`config.mk`:
```
export PLATFORM = asap7
export DESIGN_NAME = commit_trace_buffer
export DESIGN_NICKNAME = d
export VERILOG_FILES = /design/src/rtl/commit_trace_buffer.sv
export SDC_FILE = /design/constraint.sdc
export NUM_CORES = 1
export LEC_CHECK = 0
export CAP_MARGIN = 0
export CORE_ASPECT_RATIO = 0.75
export CORE_MARGIN = 1.5
export CORE_UTILIZATION = 40
export CORNER = TC
export CTS_BUF_LIST = BUFx8_ASAP7_75t_R
export DETAILED_ROUTE_END_ITERATION = 7
export DONT_BUFFER_PORTS = 1
export SLEW_MARGIN = 40
export SYNTH_ARGS = -nofsm -noshare
export SYNTH_HDL_FRONTEND = slang
export SYNTH_SLANG_ARGS = --single-unit
```
`constraint.sdc`:
```
# times in ps, capacitances in fF
create_clock -name clk -period 420 [get_ports clk]
set_input_delay 42 -clock clk [delete_from_list [all_inputs] [get_ports clk]]
set_output_delay 42 -clock clk [all_outputs]
set_load 2 [all_outputs]
```
`src/rtl/commit_trace_buffer.sv`:
```
// Commit trace buffer: collects dual-pipe writeback commit records in program order
// and presents them first-word-fall-through to a trace consumer with a ready/valid handshake.
module commit_trace_buffer #(
  parameter  int DEPTH = 16,
  localparam int CNT_W = $clog2(DEPTH) + 1
) (
  input  logic             clk,
  input  logic             rst,
  input  logic             commit0_i,
  input  logic [31:0]      pc0_i,
  input  logic [3:0]       wen0_i,
  input  logic [4:0]       wnum0_i,
  input  logic [31:0]      wdata0_i,
  input  logic             commit1_i,
  input  logic [31:0]      pc1_i,
  input  logic [3:0]       wen1_i,
  input  logic [4:0]       wnum1_i,
  input  logic [31:0]      wdata1_i,
  output logic             trace_valid_o,
  input  logic             trace_ready_i,
  output logic [31:0]      trace_pc_o,
  output logic [3:0]       trace_wen_o,
  output logic [4:0]       trace_wnum_o,
  output logic [31:0]      trace_wdata_o,
  output logic [CNT_W-1:0] count_o,
  output logic             overflow_o,
  input  logic             clear_overflow_i
);

  localparam int PTR_W = $clog2(DEPTH);

  typedef struct packed {
    logic [31:0] pc;
    logic [3:0]  wen;
    logic [4:0]  wnum;
    logic [31:0] wdata;
  } rec_t;

  rec_t             r_mem [DEPTH];
  logic [PTR_W-1:0] r_wr_ptr;
  logic [PTR_W-1:0] r_rd_ptr;
  logic [CNT_W-1:0] r_count;
  logic             r_overflow;

  rec_t             w_rec0;
  rec_t             w_rec1;
  rec_t             w_head;
  logic             w_pop;
  logic [CNT_W-1:0] w_free;
  logic             w_acc0;
  logic             w_acc1;
  logic             w_drop;
  logic [1:0]       w_n_acc;
  logic [PTR_W-1:0] w_wr_ptr1;

  assign w_rec0 = {pc0_i, wen0_i, wnum0_i, wdata0_i};
  assign w_rec1 = {pc1_i, wen1_i, wnum1_i, wdata1_i};

  assign trace_valid_o = (r_count != '0);
  assign w_pop         = trace_valid_o & trace_ready_i;

  // A pop in this cycle frees its slot for a same-cycle push.
  assign w_free = CNT_W'(DEPTH) - r_count + CNT_W'(w_pop);

  // Records are accepted strictly in order: pipe1 only gets a slot left over after pipe0.
  always_comb begin
    w_acc0    = commit0_i && (w_free != '0);
    w_acc1    = commit1_i && (w_free > CNT_W'(w_acc0));
    w_drop    = (commit0_i && !w_acc0) || (commit1_i && !w_acc1);
    w_n_acc   = {1'b0, w_acc0} + {1'b0, w_acc1};
    w_wr_ptr1 = r_wr_ptr + PTR_W'(w_acc0);
  end

  // NOTE: storage has no reset; only pointers and count define which entries are live.
  always_ff @(posedge clk) begin
    if (w_acc0) r_mem[r_wr_ptr]  <= w_rec0;
    if (w_acc1) r_mem[w_wr_ptr1] <= w_rec1;
  end

  // NOTE: sequential state uses non-blocking assignments so every register samples pre-edge values.
  always_ff @(posedge clk or negedge rst) begin
    if (!rst) begin
      r_wr_ptr   <= '0;
      r_rd_ptr   <= '0;
      r_count    <= '0;
      r_overflow <= 1'b0;
    end else begin
      r_wr_ptr   <= r_wr_ptr + PTR_W'(w_n_acc);
      r_rd_ptr   <= r_rd_ptr + PTR_W'(w_pop);
      r_count    <= r_count + CNT_W'(w_n_acc) - CNT_W'(w_pop);
      r_overflow <= w_drop | (r_overflow & ~clear_overflow_i);
    end
  end

  assign w_head        = trace_valid_o ? r_mem[r_rd_ptr] : '0;
  assign trace_pc_o    = w_head.pc;
  assign trace_wen_o   = w_head.wen;
  assign trace_wnum_o  = w_head.wnum;
  assign trace_wdata_o = w_head.wdata;
  assign count_o       = r_count;
  assign overflow_o    = r_overflow;

endmodule

```
`asap7_excerpts/config.mk`:
```
# Some lines of asap7/config.mk
# A value set with ?= is a default, which the design's own settings replace.
export DONT_USE_CELLS          = *x1p*_ASAP7* *xp*_ASAP7*
export DONT_USE_CELLS          += SDF* ICG*
export PLACE_DENSITY ?= 0.60
export MIN_ROUTING_LAYER       ?= M2
export MIN_CLK_ROUTING_LAYER   ?= M4
export MAX_ROUTING_LAYER       ?= M7
```
`asap7_excerpts/tech.lef`:
```
# Some lines of asap7/lef/asap7_tech_1x_201209.lef
LAYER M2
  TYPE ROUTING ;
  DIRECTION HORIZONTAL ;
  WIDTH 0.018 ;
  PITCH 0.045 0.036 ;
END M2
LAYER M3
  TYPE ROUTING ;
  DIRECTION VERTICAL ;
  PITCH 0.036 ;
  WIDTH 0.018 ;
END M3
LAYER M4
  TYPE ROUTING ;
  DIRECTION HORIZONTAL ;
  PITCH 0.048 ;
  WIDTH 0.024 ;
END M4
LAYER M5
  TYPE ROUTING ;
  DIRECTION VERTICAL ;
  PITCH 0.048 ;
  WIDTH 0.024 ;
END M5
LAYER M6
  TYPE ROUTING ;
  DIRECTION HORIZONTAL ;
  PITCH 0.064 ;
  WIDTH 0.032 ;
END M6
LAYER M7
  TYPE ROUTING ;
  DIRECTION VERTICAL ;
  PITCH 0.064 ;
  WIDTH 0.032 ;
  TYPE ROUTING ;
  DIRECTION VERTICAL ;
END M7
# Some lines of asap7/lef/asap7sc7p5t_28_R_1x_220121a.lef
SITE asap7sc7p5t
  CLASS CORE ;
  SIZE 0.054 BY 0.270 ;
END asap7sc7p5t
```
`asap7_excerpts/setRC.tcl`:
```
# Some lines of asap7/setRC.tcl
# Resistance in kohm and capacitance in fF, per um of wire. Final timing uses extracted values instead.
set_layer_rc -layer M2 -resistance 4.62311E-02 -capacitance 1.84542E-01
set_layer_rc -layer M3 -resistance 3.63251E-02 -capacitance 1.53955E-01
set_layer_rc -layer M4 -resistance 2.03083E-02 -capacitance 1.89434E-01
set_layer_rc -layer M5 -resistance 1.93005E-02 -capacitance 1.71593E-01
set_layer_rc -layer M6 -resistance 1.18619E-02 -capacitance 1.76146E-01
set_layer_rc -layer M7 -resistance 1.25311E-02 -capacitance 1.47030E-01
set_wire_rc -signal -resistance 3.23151E-02 -capacitance 1.73323E-01
set_wire_rc -clock -resistance 5.13971E-02 -capacitance 1.44549E-01
```
`asap7_excerpts/cells.lib`:
```
/* Parts of the Liberty data used for synthesis and timing (excerpt, values as in the source).
   Cells: for some kinds of gate, the type with the most total area after synthesis of run 1. It
   also covers part of the worst setup path after synthesis of run 1. Delay tables are given for
   some arcs of that path, cut to the rows and columns near its slews and loads. Where several
   tables fit an arc's edges, the slowest sets its delay; tables that set no delay on this path are
   left out. All files have the units and conditions of the first. Other cells, attributes and
   tables are omitted. */
/* asap7/lib/NLDM/asap7sc7p5t_AO_RVT_TT_nldm_211120.lib.gz */
library (asap7sc7p5t_AO_RVT_TT_nldm_211120) {
  delay_model : table_lookup;
  capacitive_load_unit (1,ff);
  leakage_power_unit : "1pW";
  time_unit : "1ps";
  voltage_unit : "1V";
  nom_temperature : 25;
  nom_voltage : 0.7;
  operating_conditions (PVT_0P7V_25C) {
    process : 1;
    temperature : 25;
    voltage : 0.7;
  }
  lu_table_template (delay_template_7x7_x1) {
    variable_1 : input_net_transition;
    variable_2 : total_output_net_capacitance;
  }
  cell (AO21x1_ASAP7_75t_R) {
    area : 0.08748;
    pin (Y) {
      direction : output;
      function : "(A1 * A2) + (B)";
      timing () {
        related_pin : "A2";
        timing_sense : positive_unate;
        timing_type : combinational;
        cell_rise (delay_template_7x7_x1) {
          index_1 ("5, 10, 20");
          index_2 ("0.72, 1.44, 2.88");
          values ( \
            "16.8038, 20.1051, 26.1078", \
            "18.3292, 21.6238, 27.6304", \
            "21.2231, 24.5057, 30.5382" \
          );
        }
      }
    }
    pin (A1) {
      direction : input;
      capacitance : 0.556025;
      rise_capacitance : 0.556025;
      fall_capacitance : 0.547479;
    }
    pin (A2) {
      direction : input;
      capacitance : 0.57002;
      rise_capacitance : 0.57002;
      fall_capacitance : 0.56961;
    }
    pin (B) {
      direction : input;
      capacitance : 0.570737;
      rise_capacitance : 0.56451;
      fall_capacitance : 0.570737;
    }
  }
  cell (AO32x1_ASAP7_75t_R) {
    area : 0.11664;
    leakage_power () {
      value : 118.948;
    }
    pin (Y) {
      direction : output;
      function : "(A1 * A2 * A3) + (B1 * B2)";
    }
    pin (A1) {
      direction : input;
      capacitance : 0.502399;
      rise_capacitance : 0.498511;
      fall_capacitance : 0.502399;
    }
    pin (A2) {
      direction : input;
      capacitance : 0.416872;
      rise_capacitance : 0.416872;
      fall_capacitance : 0.413182;
    }
    pin (A3) {
      direction : input;
      capacitance : 0.465327;
      rise_capacitance : 0.465327;
      fall_capacitance : 0.461051;
    }
    pin (B1) {
      direction : input;
      capacitance : 0.443051;
      rise_capacitance : 0.443051;
      fall_capacitance : 0.443037;
    }
    pin (B2) {
      direction : input;
      capacitance : 0.401133;
      rise_capacitance : 0.401133;
      fall_capacitance : 0.395474;
    }
  }
}
/* asap7/lib/NLDM/asap7sc7p5t_OA_RVT_TT_nldm_211120.lib.gz */
library (asap7sc7p5t_OA_RVT_TT_nldm_211120) {
  cell (OA211x2_ASAP7_75t_R) {
    area : 0.11664;
    leakage_power () {
      value : 158.446;
    }
    pin (Y) {
      direction : output;
      function : "(A1 * B * C) + (A2 * B * C)";
    }
    pin (A1) {
      direction : input;
      capacitance : 0.488092;
      rise_capacitance : 0.483123;
      fall_capacitance : 0.488092;
    }
    pin (A2) {
      direction : input;
      capacitance : 0.516908;
      rise_capacitance : 0.516651;
      fall_capacitance : 0.516908;
    }
    pin (B) {
      direction : input;
      capacitance : 0.393812;
      rise_capacitance : 0.393812;
      fall_capacitance : 0.387549;
    }
    pin (C) {
      direction : input;
      capacitance : 0.404454;
      rise_capacitance : 0.404454;
      fall_capacitance : 0.395856;
    }
  }
}
/* asap7/lib/NLDM/asap7sc7p5t_SEQ_RVT_TT_nldm_220123.lib */
library (asap7sc7p5t_SEQ_RVT_TT_nldm_220123) {
  cell (DFFHQNx1_ASAP7_75t_R) {
    area : 0.2916;
    leakage_power () {
      value : 229.737;
    }
    pin (QN) {
      direction : output;
      function : "IQN";
    }
    pin (CLK) {
      direction : input;
      capacitance : 0.474736;
      rise_capacitance : 0.474467;
      fall_capacitance : 0.474736;
    }
    pin (D) {
      direction : input;
      capacitance : 0.558822;
      rise_capacitance : 0.558822;
      fall_capacitance : 0.555706;
    }
    ff (IQN,IQNN) {
      clocked_on : "CLK";
      next_state : "!D";
    }
  }
}
/* asap7/lib/NLDM/asap7sc7p5t_SIMPLE_RVT_TT_nldm_211120.lib.gz */
library (asap7sc7p5t_SIMPLE_RVT_TT_nldm_211120) {
  lu_table_template (delay_template_7x7_x1) {
    variable_1 : input_net_transition;
    variable_2 : total_output_net_capacitance;
  }
  cell (AND4x2_ASAP7_75t_R) {
    area : 0.11664;
    pin (Y) {
      direction : output;
      function : "(A * B * C * D)";
      timing () {
        related_pin : "C";
        timing_sense : positive_unate;
        timing_type : combinational;
        cell_fall (delay_template_7x7_x1) {
          index_1 ("5, 10, 20");
          index_2 ("1.44, 2.88, 5.76");
          values ( \
            "17.9257, 20.897, 26.0458", \
            "19.6229, 22.5934, 27.7368", \
            "23.3617, 26.3151, 31.4759" \
          );
        }
      }
    }
    pin (A) {
      direction : input;
      capacitance : 0.594102;
      rise_capacitance : 0.593134;
      fall_capacitance : 0.594102;
    }
    pin (B) {
      direction : input;
      capacitance : 0.551155;
      rise_capacitance : 0.551155;
      fall_capacitance : 0.540222;
    }
    pin (C) {
      direction : input;
      capacitance : 0.548683;
      rise_capacitance : 0.548683;
      fall_capacitance : 0.536434;
    }
    pin (D) {
      direction : input;
      capacitance : 0.565816;
      rise_capacitance : 0.565816;
      fall_capacitance : 0.553128;
    }
  }
  cell (FAx1_ASAP7_75t_R) {
    area : 0.20412;
    pin (CON) {
      direction : output;
      function : "(!A * !B) + (!A * !CI) + (!B * !CI)";
      timing () {
        related_pin : "B";
        timing_sense : negative_unate;
        timing_type : combinational;
        when : "(!A * CI)";
        cell_rise (delay_template_7x7_x1) {
          index_1 ("5, 10, 20");
          index_2 ("1.44, 2.88");
          values ( \
            "26.5292, 37.8687", \
            "27.8644, 39.2851", \
            "31.0582, 42.4856" \
          );
        }
      }
    }
    pin (SN) {
      direction : output;
      function : "(A * B * !CI) + (A * !B * CI) + (!A * B * CI) + (!A * !B * !CI)";
    }
    pin (A) {
      direction : input;
      capacitance : 1.82696;
      rise_capacitance : 1.82329;
      fall_capacitance : 1.82696;
    }
    pin (B) {
      direction : input;
      capacitance : 1.99671;
      rise_capacitance : 1.99586;
      fall_capacitance : 1.99671;
    }
    pin (CI) {
      direction : input;
      capacitance : 1.49446;
      rise_capacitance : 1.4923;
      fall_capacitance : 1.49446;
    }
  }
  cell (OR5x1_ASAP7_75t_R) {
    area : 0.11664;
    pin (Y) {
      direction : output;
      function : "(A) + (B) + (C) + (D) + (E)";
      timing () {
        related_pin : "E";
        timing_sense : positive_unate;
        timing_type : combinational;
        cell_fall (delay_template_7x7_x1) {
          index_1 ("10, 20");
          index_2 ("0.72, 1.44");
          values ( \
            "46.5301, 51.051", \
            "48.4148, 52.9409" \
          );
        }
      }
    }
    pin (A) {
      direction : input;
      capacitance : 0.516661;
      rise_capacitance : 0.516661;
      fall_capacitance : 0.515297;
    }
    pin (B) {
      direction : input;
      capacitance : 0.469667;
      rise_capacitance : 0.458156;
      fall_capacitance : 0.469667;
    }
    pin (C) {
      direction : input;
      capacitance : 0.468006;
      rise_capacitance : 0.456165;
      fall_capacitance : 0.468006;
    }
    pin (D) {
      direction : input;
      capacitance : 0.468636;
      rise_capacitance : 0.457041;
      fall_capacitance : 0.468636;
    }
    pin (E) {
      direction : input;
      capacitance : 0.505944;
      rise_capacitance : 0.493509;
      fall_capacitance : 0.505944;
    }
  }
  cell (XNOR2x2_ASAP7_75t_R) {
    area : 0.16038;
    pin (Y) {
      direction : output;
      function : "(A * B) + (!A * !B)";
      timing () {
        related_pin : "B";
        timing_sense : negative_unate;
        timing_type : combinational;
        when : "!A";
        cell_rise (delay_template_7x7_x1) {
          index_1 ("5, 10, 20");
          index_2 ("1.44, 2.88, 5.76");
          values ( \
            "28.2009, 31.5034, 37.5101", \
            "29.7374, 33.0178, 39.0257", \
            "32.7222, 36.0274, 42.0367" \
          );
        }
      }
    }
    pin (A) {
      direction : input;
      capacitance : 0.972655;
      rise_capacitance : 0.968393;
      fall_capacitance : 0.972655;
    }
    pin (B) {
      direction : input;
      capacitance : 0.940348;
      rise_capacitance : 0.940348;
      fall_capacitance : 0.83577;
    }
  }
}
```
* Yosys cells after proc, flatten, opt, wreduce, memory -nomap -nowiden *
Memory sizes are Yosys's and may differ from the RTL's.
Cells that the tools add are included.

storage, ports and cells
  input bits = 152
  bits in registers = 14
  memories kept = 1
  RAM bits = 1168
  logic and storage cells = 32
  output and inout bits = 80

operators by class
  add/subtract/negate cells = 8
  muxes and demuxes = 5
  reductions and logical operators = 9
  bitwise logic cells = 4
  magnitude comparators = 1

memories
  memory  words  bits a word  rd ports  clocked after Yosys merged registers in  wr ports  line  text
  r_mem   16     73           1         0                                        2         39    rec_t r_mem [DEPTH];

operators with widths
  kind                                           count
  73-bit 2-to-1 mux                              1
  5-bit nonzero test                             2
  4-bit by 1-bit adder with 4-bit output         2
  5-bit by 1-bit adder with 5-bit output         1
  5-bit by 2-bit adder with 5-bit output         1
  5-bit by 1-bit > comparator with 1-bit output  1
  5-bit by 1-bit subtractor with 5-bit output    1
  5-bit subtractor (first input constant)        1
  4-bit by 2-bit adder with 4-bit output         1
  1-bit logical AND                              4
  1-bit 2-to-1 mux                               4
  1-bit by 1-bit adder with 2-bit output         1
  1-bit AND                                      2
  1-bit zero test                                2
  1-bit logical OR                               1
  1-bit NOT                                      1
  1-bit OR                                       1

* Logic depth before layout (Yosys ltp) *
Gate-level depths: netlist of run 1.

  depth after elaboration = 11
  mapped depth = 12
  depth with buffers taken out = 10

* Worst setup path before layout of run 1 *
No wires, ideal clock.

  path type = register -> register
  start = register r_count[3], in the netlist count_o[3]
  end = register r_count[4], in the netlist count_o[4]
  buffers on the path = 1
  data arrival time = 420.8 ps
  setup time = 8.7 ps
  clock period less this slack = 429.4 ps
  slack = -9.4 ps
  cell stages (with the launch flop) = 12
  path through = DFFASRHQNx1 -> OR2x2 -> OR5x1 -> AND4x2 -> BUFx6f -> XNOR2x2 -> XNOR2x2 -> AND2x2 -> FAx1 -> AND3x1 -> AO21x1 -> XNOR2x2

on the way
  word-level cells in the longest chain between the ends = 10
  elaborated cells between the ends (all ways) = 11
  classes of those cells = 5 x add/sub; 1 x order compare; 1 x bitwise; 4 x reduce/logical

ends and longest elaborated chain
  element                                                                   line  text
  start: declaration                                                        42    logic [CNT_W-1:0] r_count;
  start signal: assignment                                                  90    r_count <= r_count + CNT_W'(w_n_acc) - CNT_W'(w_pop);
  parallel branches: the longest is 9 deep, another holds 5-bit subtractor  n/a
  5-bit by 1-bit subtractor with 5-bit output *                             90

Mark *: on every way between the ends.

* Final worst setup path of run 1 *
  start = register r_rd_ptr[3]
  end = output trace_wen_o[3]

on the way
  word-level cells in the longest chain between the ends = 2

ends and longest elaborated chain
  element                   line  text
  start: declaration        41    logic [PTR_W-1:0] r_rd_ptr;
  start signal: assignment  89    r_rd_ptr <= r_rd_ptr + PTR_W'(w_pop);
  memory 16 x 73 bit        n/a
  73-bit 2-to-1 mux         95    assign w_head = trace_valid_o ? r_mem[r_rd_ptr] : '0;
  end: declaration          22    output logic [3:0] trace_wen_o,

Every way passes these cells.

* Cells and area after synthesis of run 1, for the excerpt's cell types *
instances and area
  library cell                   count  total area (um^2)
  DFFHQNx1                       1168   340.589
  AO32x1                         806    94.012
  OA211x2                        734    85.614
  AO21x1                         878    76.807
  XNOR2x2                        15     2.406
  FAx1                           2      0.408
  AND4x2                         1      0.117
  OR5x1                          1      0.117
  types not in the excerpt (34)  4022   314.826
  all cells                      7627   914.895

* Slew, load and delay along the worst setup path after synthesis of run 1 *
No wires, ideal clock.

start of the path
  path type = register -> register
  clock arrival at the launching flip-flop = 0.0 ps

arc by arc
  library cell  pins     transitions  slew at the input (ps)  fanout  output load (fF)  cell delay (ps)
  DFFASRHQNx1   CLK->QN  rise->fall   0.0                     6       4.76              74.3
  OR2x2         A->Y     fall->fall   50.1                    2       1.39              33.5
  OR5x1         E->Y     fall->fall   12.0                    1       0.54              45.7
  AND4x2        C->Y     fall->fall   14.8                    7       3.85              26.1
  BUFx6f        A->Y     fall->fall   17.0                    10      8.60              24.3
  XNOR2x2       B->Y     fall->rise   14.5                    3       2.90              34.4
  XNOR2x2       B->Y     rise->fall   18.7                    1       0.53              35.6
  AND2x2        B->Y     fall->fall   8.9                     1       2.00              21.5
  FAx1          B->CON   fall->rise   12.0                    3       2.52              37.1
  AND3x1        A->Y     rise->rise   63.0                    1       0.57              33.9
  AO21x1        A2->Y    rise->rise   12.8                    1       0.94              20.2
  XNOR2x2       B->Y     rise->fall   12.9                    1       0.56              34.1

end of the path
  data arrival time = 420.8 ps
  required time = 411.3 ps
  slack = -9.4 ps

==> results.json, run 1 <==
{
  "crit_family": "simple AND/OR/NAND/NOR gates",
  "holdPathStages": 5,
  "clock_path_buffers": 4,
  "routed_wl_um": 34940,
  "clock_sinks": 1182,
  "grt.overflow.total": 0,
  "cpMaxStageDelayCell": "AND3x1",
  "finalHoldViolCount": 0,
  "clkTransAtPathRegs_ps": 17,
  "ant_nets": 0,
  "first_iter_violations": 3062,
  "finalSetupViolCount": 880,
  "cts_buffers": 151,
  "root_buffer": "BUFx8",
  "ios": 232,
  "fillCellCount": 11265,
  "dp_hpwl_um": 17880,
  "syn_to_final_growth_pct": 13.37,
  "synth_cell_types": 42,
  "netlist_instances": 7627,
  "dp.cells": 7472,
  "syn_avg_cell_area_um2": 0.1200,
  "rsz0062_at_grt": "yes",
  "pre_cts_ws_ps": -10.11,
  "final_max_slew_viol_count": 31,
  "violations": "slew limit, setup timing",
  "cp-end-kind": "output pin",
  "die_h_um": 44.42,
  "io_buffers": 0,
  "min_to": "r_mem[15][19]",
  "final_area_um2": 1037,
  "synth_ff_type": "DFFHQNx1",
  "avgViaCountPerCell": 9.800,
  "grt_pass1_wl_um": 46160,
  "min_from": "wdata1_i[19]",
  "crit_chain": "BUFx6f > AND3x1 > OA21x2",
  "rr_worst_depth": 10,
  "path_class": "reg2out",
  "fmax_ghz": 1.896,
  "drc": 0,
  "layout-drive-gt1-share_pct": 34.31,
  "synth_warnings": 1,
  "max-vdd-ir-drop_v": 0.009148,
  "ctsHtreeMaxLevel": 4,
  "wl_per_cell_um": 4.037,
  "cp_num_buf_inv": 1,
  "ys_ff_latch": 1182,
  "final_util_pct": 45.80,
  "final_nets": 8258,
  "stdcell_count": 8656,
  "place_area_um2": 900.0,
  "firstDrtPassIters": 5,
  "status": "finished, violations left",
  "timing.rr.start": "count_o[2]",
  "clk_latency_ps": 123,
  "num_antenna_cells": 0,
  "max_stage_delay_ps": 76,
  "critPathArrivalTime_ps": 486,
  "initial_core_util_pct": 40.39,
  "p_leak_nw": 974.0,
  "drv_cap": 0,
  "syn_area_um2": 914.9,
  "grt_max_degree": 124,
  "cts_tree": "built",
  "num_rows": 152,
  "fin_worst_skew_ps": 9.723,
  "r2r-end": "r_mem[2][29]",
  "slew_headroom_pct": -39.41,
  "grt_pass1_vias": 67575,
  "cp-start-kind": "flip-flop",
  "crit_fanout": 74,
  "core_area_um2": 2265,
  "ys_async_sr_fraction_pct": 1.184,
  "power_density_nw_per_um2": 20640,
  "rrSetupSlack_ps": -46,
  "gp_congestion": 0.5865,
  "setup_tns_ps": -15412,
  "vias": 84829,
  "worst_slew_pin_slew_ps": 446.1,
  "die_x_um": 58.22,
  "die_area_um2": 2586,
  "grtUsageTotal_pct": 14.71,
  "yosysSeqAreaShare_pct": 37.81,
  "fin_ws_ps": -107.6,
  "cp.required_ps": 378,
  "post-route-min-period_ps": 527.6,
  "hold_class": "in2reg",
  "period_share_pct": 125.6
}
cell usage after synthesis, types with 2 or more instances:
master	number	area share, %
AO221x1	9	0.14
XNOR2x2	15	0.26
INVx1	1113	5.3
BUFx3	34	0.33
DFFHQNx1	1168	37
DFFASRHQNx1	14	0.58
OR3x1	516	4.9
AND2x2	234	2.2
AOI21x1	14	0.18
OA21x2	74	0.83
FAx1	2	0.045
AO21x1	878	8.4
AO221x2	210	3.7
BUFx6f	26	0.41
AND3x1	162	1.5
AO32x1	806	10
AND4x1	2	0.022
OR2x2	75	0.72
NAND2x1	664	6.3
OA211x2	734	9.4
AND5x1	2	0.025
BUFx2	850	6.8
NOR2x1	6	0.057
timing repair:
| item | in CTS | in global routing |
|---|---|---|
| pin swaps | 59 | 143 |
| hold endpoints to repair | 1194 | 0 |
| gates resized for setup | 175 | 248 |
| gates cloned | 37 | 66 |
| setup endpoints to repair | 265 | 586 |
| hold buffers | 734 | 0 |
| setup buffers | 20 | 79 |
worst max-delay path by stage:
stage | from | endpoint | slack (ps) | depth (start not counted)
2_1_floorplan | count_o[3] | r_mem[7][10] | -3 | 11
3_3_place_gp | count_o[2] | r_mem[7][24] | -7 | 10
3_5_place_dp | count_o[2] | r_mem[7][23] | -10 | 10
4_1_cts | r_rd_ptr[1] | trace_wdata_o[24] | -77 | 7
5_1_grt | r_rd_ptr[3] | trace_wen_o[3] | -108 | 3
6_report | r_rd_ptr[3] | trace_wen_o[3] | -108 | 3
tightest hold or removal path, cell delays in order:
cell and delay, ps:
BUFx2 13, BUFx2 16, BUFx2 22, OR3x1 17, OA211x2 24
kinds of logic after synthesis:
kind of cell               synth area share [%]
AOI/OAI and AO/OA                         32.95
xor gates and xnor gates                 0.3187
adders and majority gates               0.05896
buffers and inverters                     12.88
DFF                                       37.81
other                                  0.004781
and+or+nand+nor                           15.98
metal layers:
metal / track usage (%) / routed length, µm / vias to the layer above
M3: 26.04 / 14580 / 10160
M4: 7.393 / 7510 / 913
M1: - / - / 28097
M6: 0.1458 / 74 / 2
M5: 2.485 / 943 / 52
M2: 36.38 / 11840 / 45605
M7: 0.008586 / 2 / -
final cells by class:
type | instances | area, µm² | area share [%]
clock buffer | 191 | 33.42 | 3.222
clock inverter | 56 | 2.770 | 0.2671
inverter | 1115 | 49.13 | 4.737
multi-input combinational | 4418 | 453.1 | 43.68
sequential | 1182 | 345.9 | 33.35
tap | 458 | 13.36 | 1.288
tie | 14 | 0.6124 | 0.05904
timing repair buffer | 1221 | 138.9 | 13.39
timing repair inverter | 1 | 0.08748 | 0.008434
placed cells by master (no fill, tap or decap), types with 17 or more instances in the layout:
master    count
AND2x2      229
AND3x1      157
AO21x1      878
AO221x2     210
AO32x1      806
BUFx10       21
BUFx12f      91
BUFx16f      32
BUFx2       735
BUFx24       17
BUFx3       125
BUFx6f      155
BUFx8       200
DFFHQNx1   1168
INVx1      1149
NAND2x1     644
NAND2x2      20
OA211x2     734
OA21x2       74
OR2x2        75
OR3x1       515
sequential cells by signal, summed over array words and instances (netlist names):
register    count
r_mem        1168
count_o         5
r_rd_ptr        4
r_wr_ptr        4
overflow_o      1
per-stage QoR:
step / total power, mW / hold WS [ps]
after floorplan: 15.38 / 20.84
after global placement: 16.80 / 21.89
after detailed placement: 16.87 / 21.95
after CTS: 20.47 / 0.1647
after global routing: 21.89 / 4.898
final: 21.41 / 13.47
power breakdown:
part           leakage, nW  switching, mW  internal [mW]
logic                  657           5.86           5.72
registers              269          0.768           6.20
clock network         47.6           1.29           1.56
(Power assumes the default switching activity.)
==> inputs of run 2 (changes only) <==
Clock period 420 ps to 660 ps, I/O delays scaled along.
==> results.json, run 2 (synthesis gave the netlist of run 1 again) <==
{
  "grt.overflow.total": 0,
  "firstDrtPassIters": 6,
  "final_common_cell": "DFFHQNx1",
  "clkTransAtPathRegs_ps": 16,
  "largest_reg_flops": 1168,
  "first_iter_violations": 2460,
  "gp_congestion": 0.5657,
  "slew_headroom_pct": 0.9254,
  "syn_to_final_growth_pct": 4.877,
  "clock_path_buffers": 3,
  "rsz0062_at_grt": "no",
  "num_rows": 152,
  "die_area_um2": 2586,
  "clk_latency_ps": 112,
  "min_from": "wen0_i[3]",
  "multi_input_area_um2": 451.1,
  "io_buffers": 0,
  "final_max_slew_viol_count": 0,
  "die_x_um": 58.22,
  "routed_wl_um": 30270,
  "setup_tns_ps": 0,
  "cpMaxStageDelayCell": "OA211x2",
  "dp.cells": 7361,
  "regArea_um2": 345.9,
  "p_leak_nw": 842.7,
  "grt_pass1_wl_um": 42580,
  "status": "completed",
  "power_density_nw_per_um2": 13380,
  "worst_slew_pin_slew_ps": 317.0,
  "vias": 78085,
  "avgViaCountPerCell": 9.731,
  "top_register": "r_mem",
  "wl_per_cell_um": 3.772,
  "ios": 232,
  "grtUsageTotal_pct": 13.40,
  "crit_chain": "INVx4 > BUFx10 > OA211x2 > OR3x1 > AND3x1 > OA21x2",
  "max-vdd-ir-drop_v": 0.005463,
  "drv_cap": 0,
  "fillCellCount": 11071,
  "num_antenna_cells": 0,
  "die_h_um": 44.42,
  "final_cell_mix": "DFFHQNx1, INVx1, AO21x1",
  "cts_tree": "built",
  "layout-drive-gt1-share_pct": 28.31,
  "cp-start-kind": "flip-flop",
  "ctsHtreeMaxLevel": 4,
  "cts_buffers": 147,
  "crit_fanout": 105,
  "final_nets": 7620,
  "cp-end-kind": "output pin",
  "fin_worst_skew_ps": 7.813,
  "hold_buffers": 386,
  "startpoint": "r_rd_ptr[1]",
  "post-route-min-period_ps": 631.1,
  "critPathArrivalTime_ps": 565,
  "core_area_um2": 2265,
  "hold_class": "in2reg",
  "period_share_pct": 95.62,
  "grt_max_degree": 106,
  "finalHoldViolCount": 0,
  "cts_resized": 0,
  "path_class": "reg2out",
  "cp.required_ps": 594,
  "max_stage_delay_ps": 107,
  "total_power_mw": 12.84,
  "drc": 0,
  "finalSetupViolCount": 0,
  "initial_core_util_pct": 40.39,
  "stdcell_count": 8024,
  "timing.rr.start": "count_o[1]",
  "clock_sinks": 1182,
  "ant_nets": 0,
  "root_buffer": "BUFx8",
  "fmax_ghz": 1.585,
  "postCtsSetupRepairBufs": 0,
  "grt_pass1_vias": 65021,
  "rrSetupSlack_ps": 80,
  "dp_hpwl_um": 16270
}
[run 2: worst paths after layout]
check / cells past startpoint / end
max in group asynchronous: 5 / r_rd_ptr[0]
min in group asynchronous: 5 / overflow_o
setup reg to reg: 10 / r_mem[15][32]
hold reg to reg: 2 / r_mem[14][40]
setup / recovery: 6 / trace_pc_o[20]
hold / removal: 3 / r_mem[9][40]
[run 2: layer usage]
layer | track usage (%) | wire (µm) | up-vias
M5 | 2.177 | 753 | 15
M6 | 0 | 6 | 0
M1 | - | - | 26826
M2 | 33.30 | 11010 | 42567
M3 | 24.69 | 13170 | 7980
M7 | 0 | 0 | -
M4 | 5.501 | 5323 | 697
[run 2: layout make-up]
type | instances | area share (%)
tap | 458 | 1.392
inverter | 1115 | 5.104
timing repair buffer | 588 | 6.669
tie | 14 | 0.06382
multi-input combinational | 4418 | 47.02
clock inverter | 64 | 0.3297
clock buffer | 185 | 3.373
sequential | 1182 | 36.05
[run 2: metrics by stage]
stage | area, µm² | utilization, % | worst slack, ps | hold WS, ps
4_1_cts | 950.1 | 41.95 | 49.09 | 0.1359
3_5_place_dp | 886.4 | 39.14 | 151.5 | 45.84
2_1_floorplan | 915.5 | - | 230.6 | 44.84
5_1_grt | 959.5 | 42.36 | 18.46 | 3.524
6_report | 959.5 | 42.36 | 28.92 | 16.59
3_3_place_gp | 876.6 | 38.71 | 153.9 | 45.87
[run 2: where the power goes]
group	switching [mW]	internal, mW	leakage, nW	total [mW]
Clock	0.808	0.963	46.4	1.77
Combinational	3.42	3.21	527	6.63
Sequential	0.490	3.95	269	4.44
[run 2: critical path, delay by kind of cell (launching register included)]
kind / cells / cell delay (ps)
AO/OA/AOI/OAI: 2 / 136
buffers and inverters: 2 / 76
flip-flops: 1 / 79
AND/OR/NAND/NOR: 2 / 60
==> inputs of run 3 (changes only) <==
Settings changed: GPL_TIMING_DRIVEN set to 0.
==> results.json, run 3 (synthesis gave the netlist of run 1 again) <==
{
  "io_buffers": 0,
  "fin_worst_skew_ps": 12.26,
  "routed_wl_um": 37690,
  "stdcell_count": 8993,
  "p_sw_mw": 5.175,
  "ios": 232,
  "grt_pass1_wl_um": 50040,
  "cts_tree": "built",
  "pwr-share-comb_pct": 53.5,
  "grt_max_degree": 15,
  "die_h_um": 44.42,
  "die_area_um2": 2586,
  "top_register": "r_mem",
  "wl_m4_um": 7591,
  "cts_buffers": 151,
  "final_area_um2": 1012,
  "worst_slew_pin_slew_ps": 192.8,
  "dp_hpwl_um": 26790,
  "place_area_um2": 932.1,
  "num_rows": 152,
  "hold_class": "in2reg",
  "initial_core_util_pct": 40.39,
  "p_sw_share_pct": 39.04,
  "clk_latency_ps": 128,
  "clock_path_buffers": 4,
  "cp.required_ps": 594,
  "cts_resized": 0,
  "p_leak_nw": 894.8,
  "finalHoldViolCount": 0,
  "seq_power_share_pct": 33.4,
  "grtUsageTotal_pct": 16.53,
  "m2_length_um": 12850,
  "ctsHtreeMaxLevel": 4,
  "path_class": "reg2out",
  "m3_length_um": 15560,
  "drv_cap": 0,
  "grt_pass1_vias": 69889,
  "fillCellCount": 11768,
  "ant_nets": 0,
  "grt.overflow.total": 0,
  "rsz0062_at_grt": "no",
  "cp-end-kind": "output pin",
  "slew_headroom_pct": 39.75,
  "final_common_cell": "BUFx2",
  "postCtsSetupRepairBufs": 0,
  "gp_congestion": 0.6397,
  "max-vdd-ir-drop_v": 0.005445,
  "avgViaCountPerCell": 9.626,
  "first_iter_violations": 3138,
  "firstDrtPassIters": 6,
  "largest_reg_flops": 1168,
  "status": "completed",
  "clkTransAtPathRegs_ps": 17,
  "post-route-min-period_ps": 615.0,
  "crit_fanout": 10,
  "final_cell_mix": "BUFx2, INVx1, DFFHQNx1",
  "setup_tns_ps": 0,
  "final_nets": 8599,
  "drc": 0,
  "final_max_slew_viol_count": 0,
  "power_density_nw_per_um2": 13100,
  "critPathArrivalTime_ps": 549,
  "layout-drive-gt1-share_pct": 36.34,
  "die_x_um": 58.22,
  "p_clk_share_pct": 13.1,
  "num_antenna_cells": 0,
  "vias": 86571,
  "internal_power_mw": 8.081,
  "dp.cells": 8122,
  "holdWs_ps": 10.81,
  "period_share_pct": 93.17,
  "clock_sinks": 1182,
  "cp-start-kind": "flip-flop",
  "root_buffer": "BUFx8",
  "fmax_ghz": 1.626,
  "core_area_um2": 2265,
  "syn_to_final_growth_pct": 10.59,
  "hold_buffers": 628,
  "wl_per_cell_um": 4.191,
  "finalSetupViolCount": 0
}
[run 3: final cells by class]
cell class	count	area (µm²)	area share, %
clock buffer	175	30.62	3.026
timing repair buffer	652	49.08	4.851
inverter	1115	48.83	4.826
multi-input combinational	4418	451.1	44.59
tie	14	0.6124	0.06052
buffer	911	68.99	6.819
clock inverter	68	3.222	0.3185
sequential	1182	345.9	34.19
tap	458	13.36	1.320
[run 3: power groups by stage]
| stage | logic, mW | clock network, mW | registers, mW |
|---|---|---|---|
| after floorplan | 5.33 | 0 | 4.45 |
| after global placement | 6.62 | 0 | 4.50 |
| after detailed placement | 6.68 | 0 | 4.50 |
| after CTS | 6.92 | 1.71 | 4.43 |
| after global routing | 7.26 | 1.80 | 4.48 |
| final | 7.09 | 1.74 | 4.43 |
[run 3: per-stage QoR]
stage	power [mW]	util, %	worst slack [ps]
floorplan	9.786	-	230.6
global placement	11.12	41.01	127.1
detailed placement	11.18	41.16	126.7
CTS	13.06	44.67	44.82
global route	13.53	44.67	34.62
finish	13.26	44.67	45.05
[run 3: routing by layer]
layer  vias to the layer above  share of wire, %  GRT usage (%)
M6                          12              0.61         0.7456
M1                       28775                 -              -
M2                       46347                34          38.63
M5                         131               3.8          3.784
M7                           -             0.032        0.04937
M4                        1214                20          9.471
M3                       10092                41          29.21
[run 3: path summary, 6_finish.rpt]
path / startpoint / to / slack, ps / cells after the start
worst max register to register: count_o[3] / r_mem[15][50] / 116 / 11
max in group asynchronous: rst / r_rd_ptr[0] / 602 / 6
worst min register to register: r_mem[9][10] / r_mem[9][10] / 65 / 2
min in group asynchronous: rst / overflow_o / 26 / 6
worst min-delay path: pc0_i[4] / r_mem[1][45] / 11 / 4
worst max-delay path: r_rd_ptr[0] / trace_pc_o[8] / 45 / 8
[run 3: critical path, stage by stage (launching register included)]
cell         delay, ps
DFFASRHQNx1         56
BUFx2               30
BUFx2               50
BUFx2               72
BUFx2               60
OA211x2             44
OR3x1               34
AND3x1              26
OA21x2              33
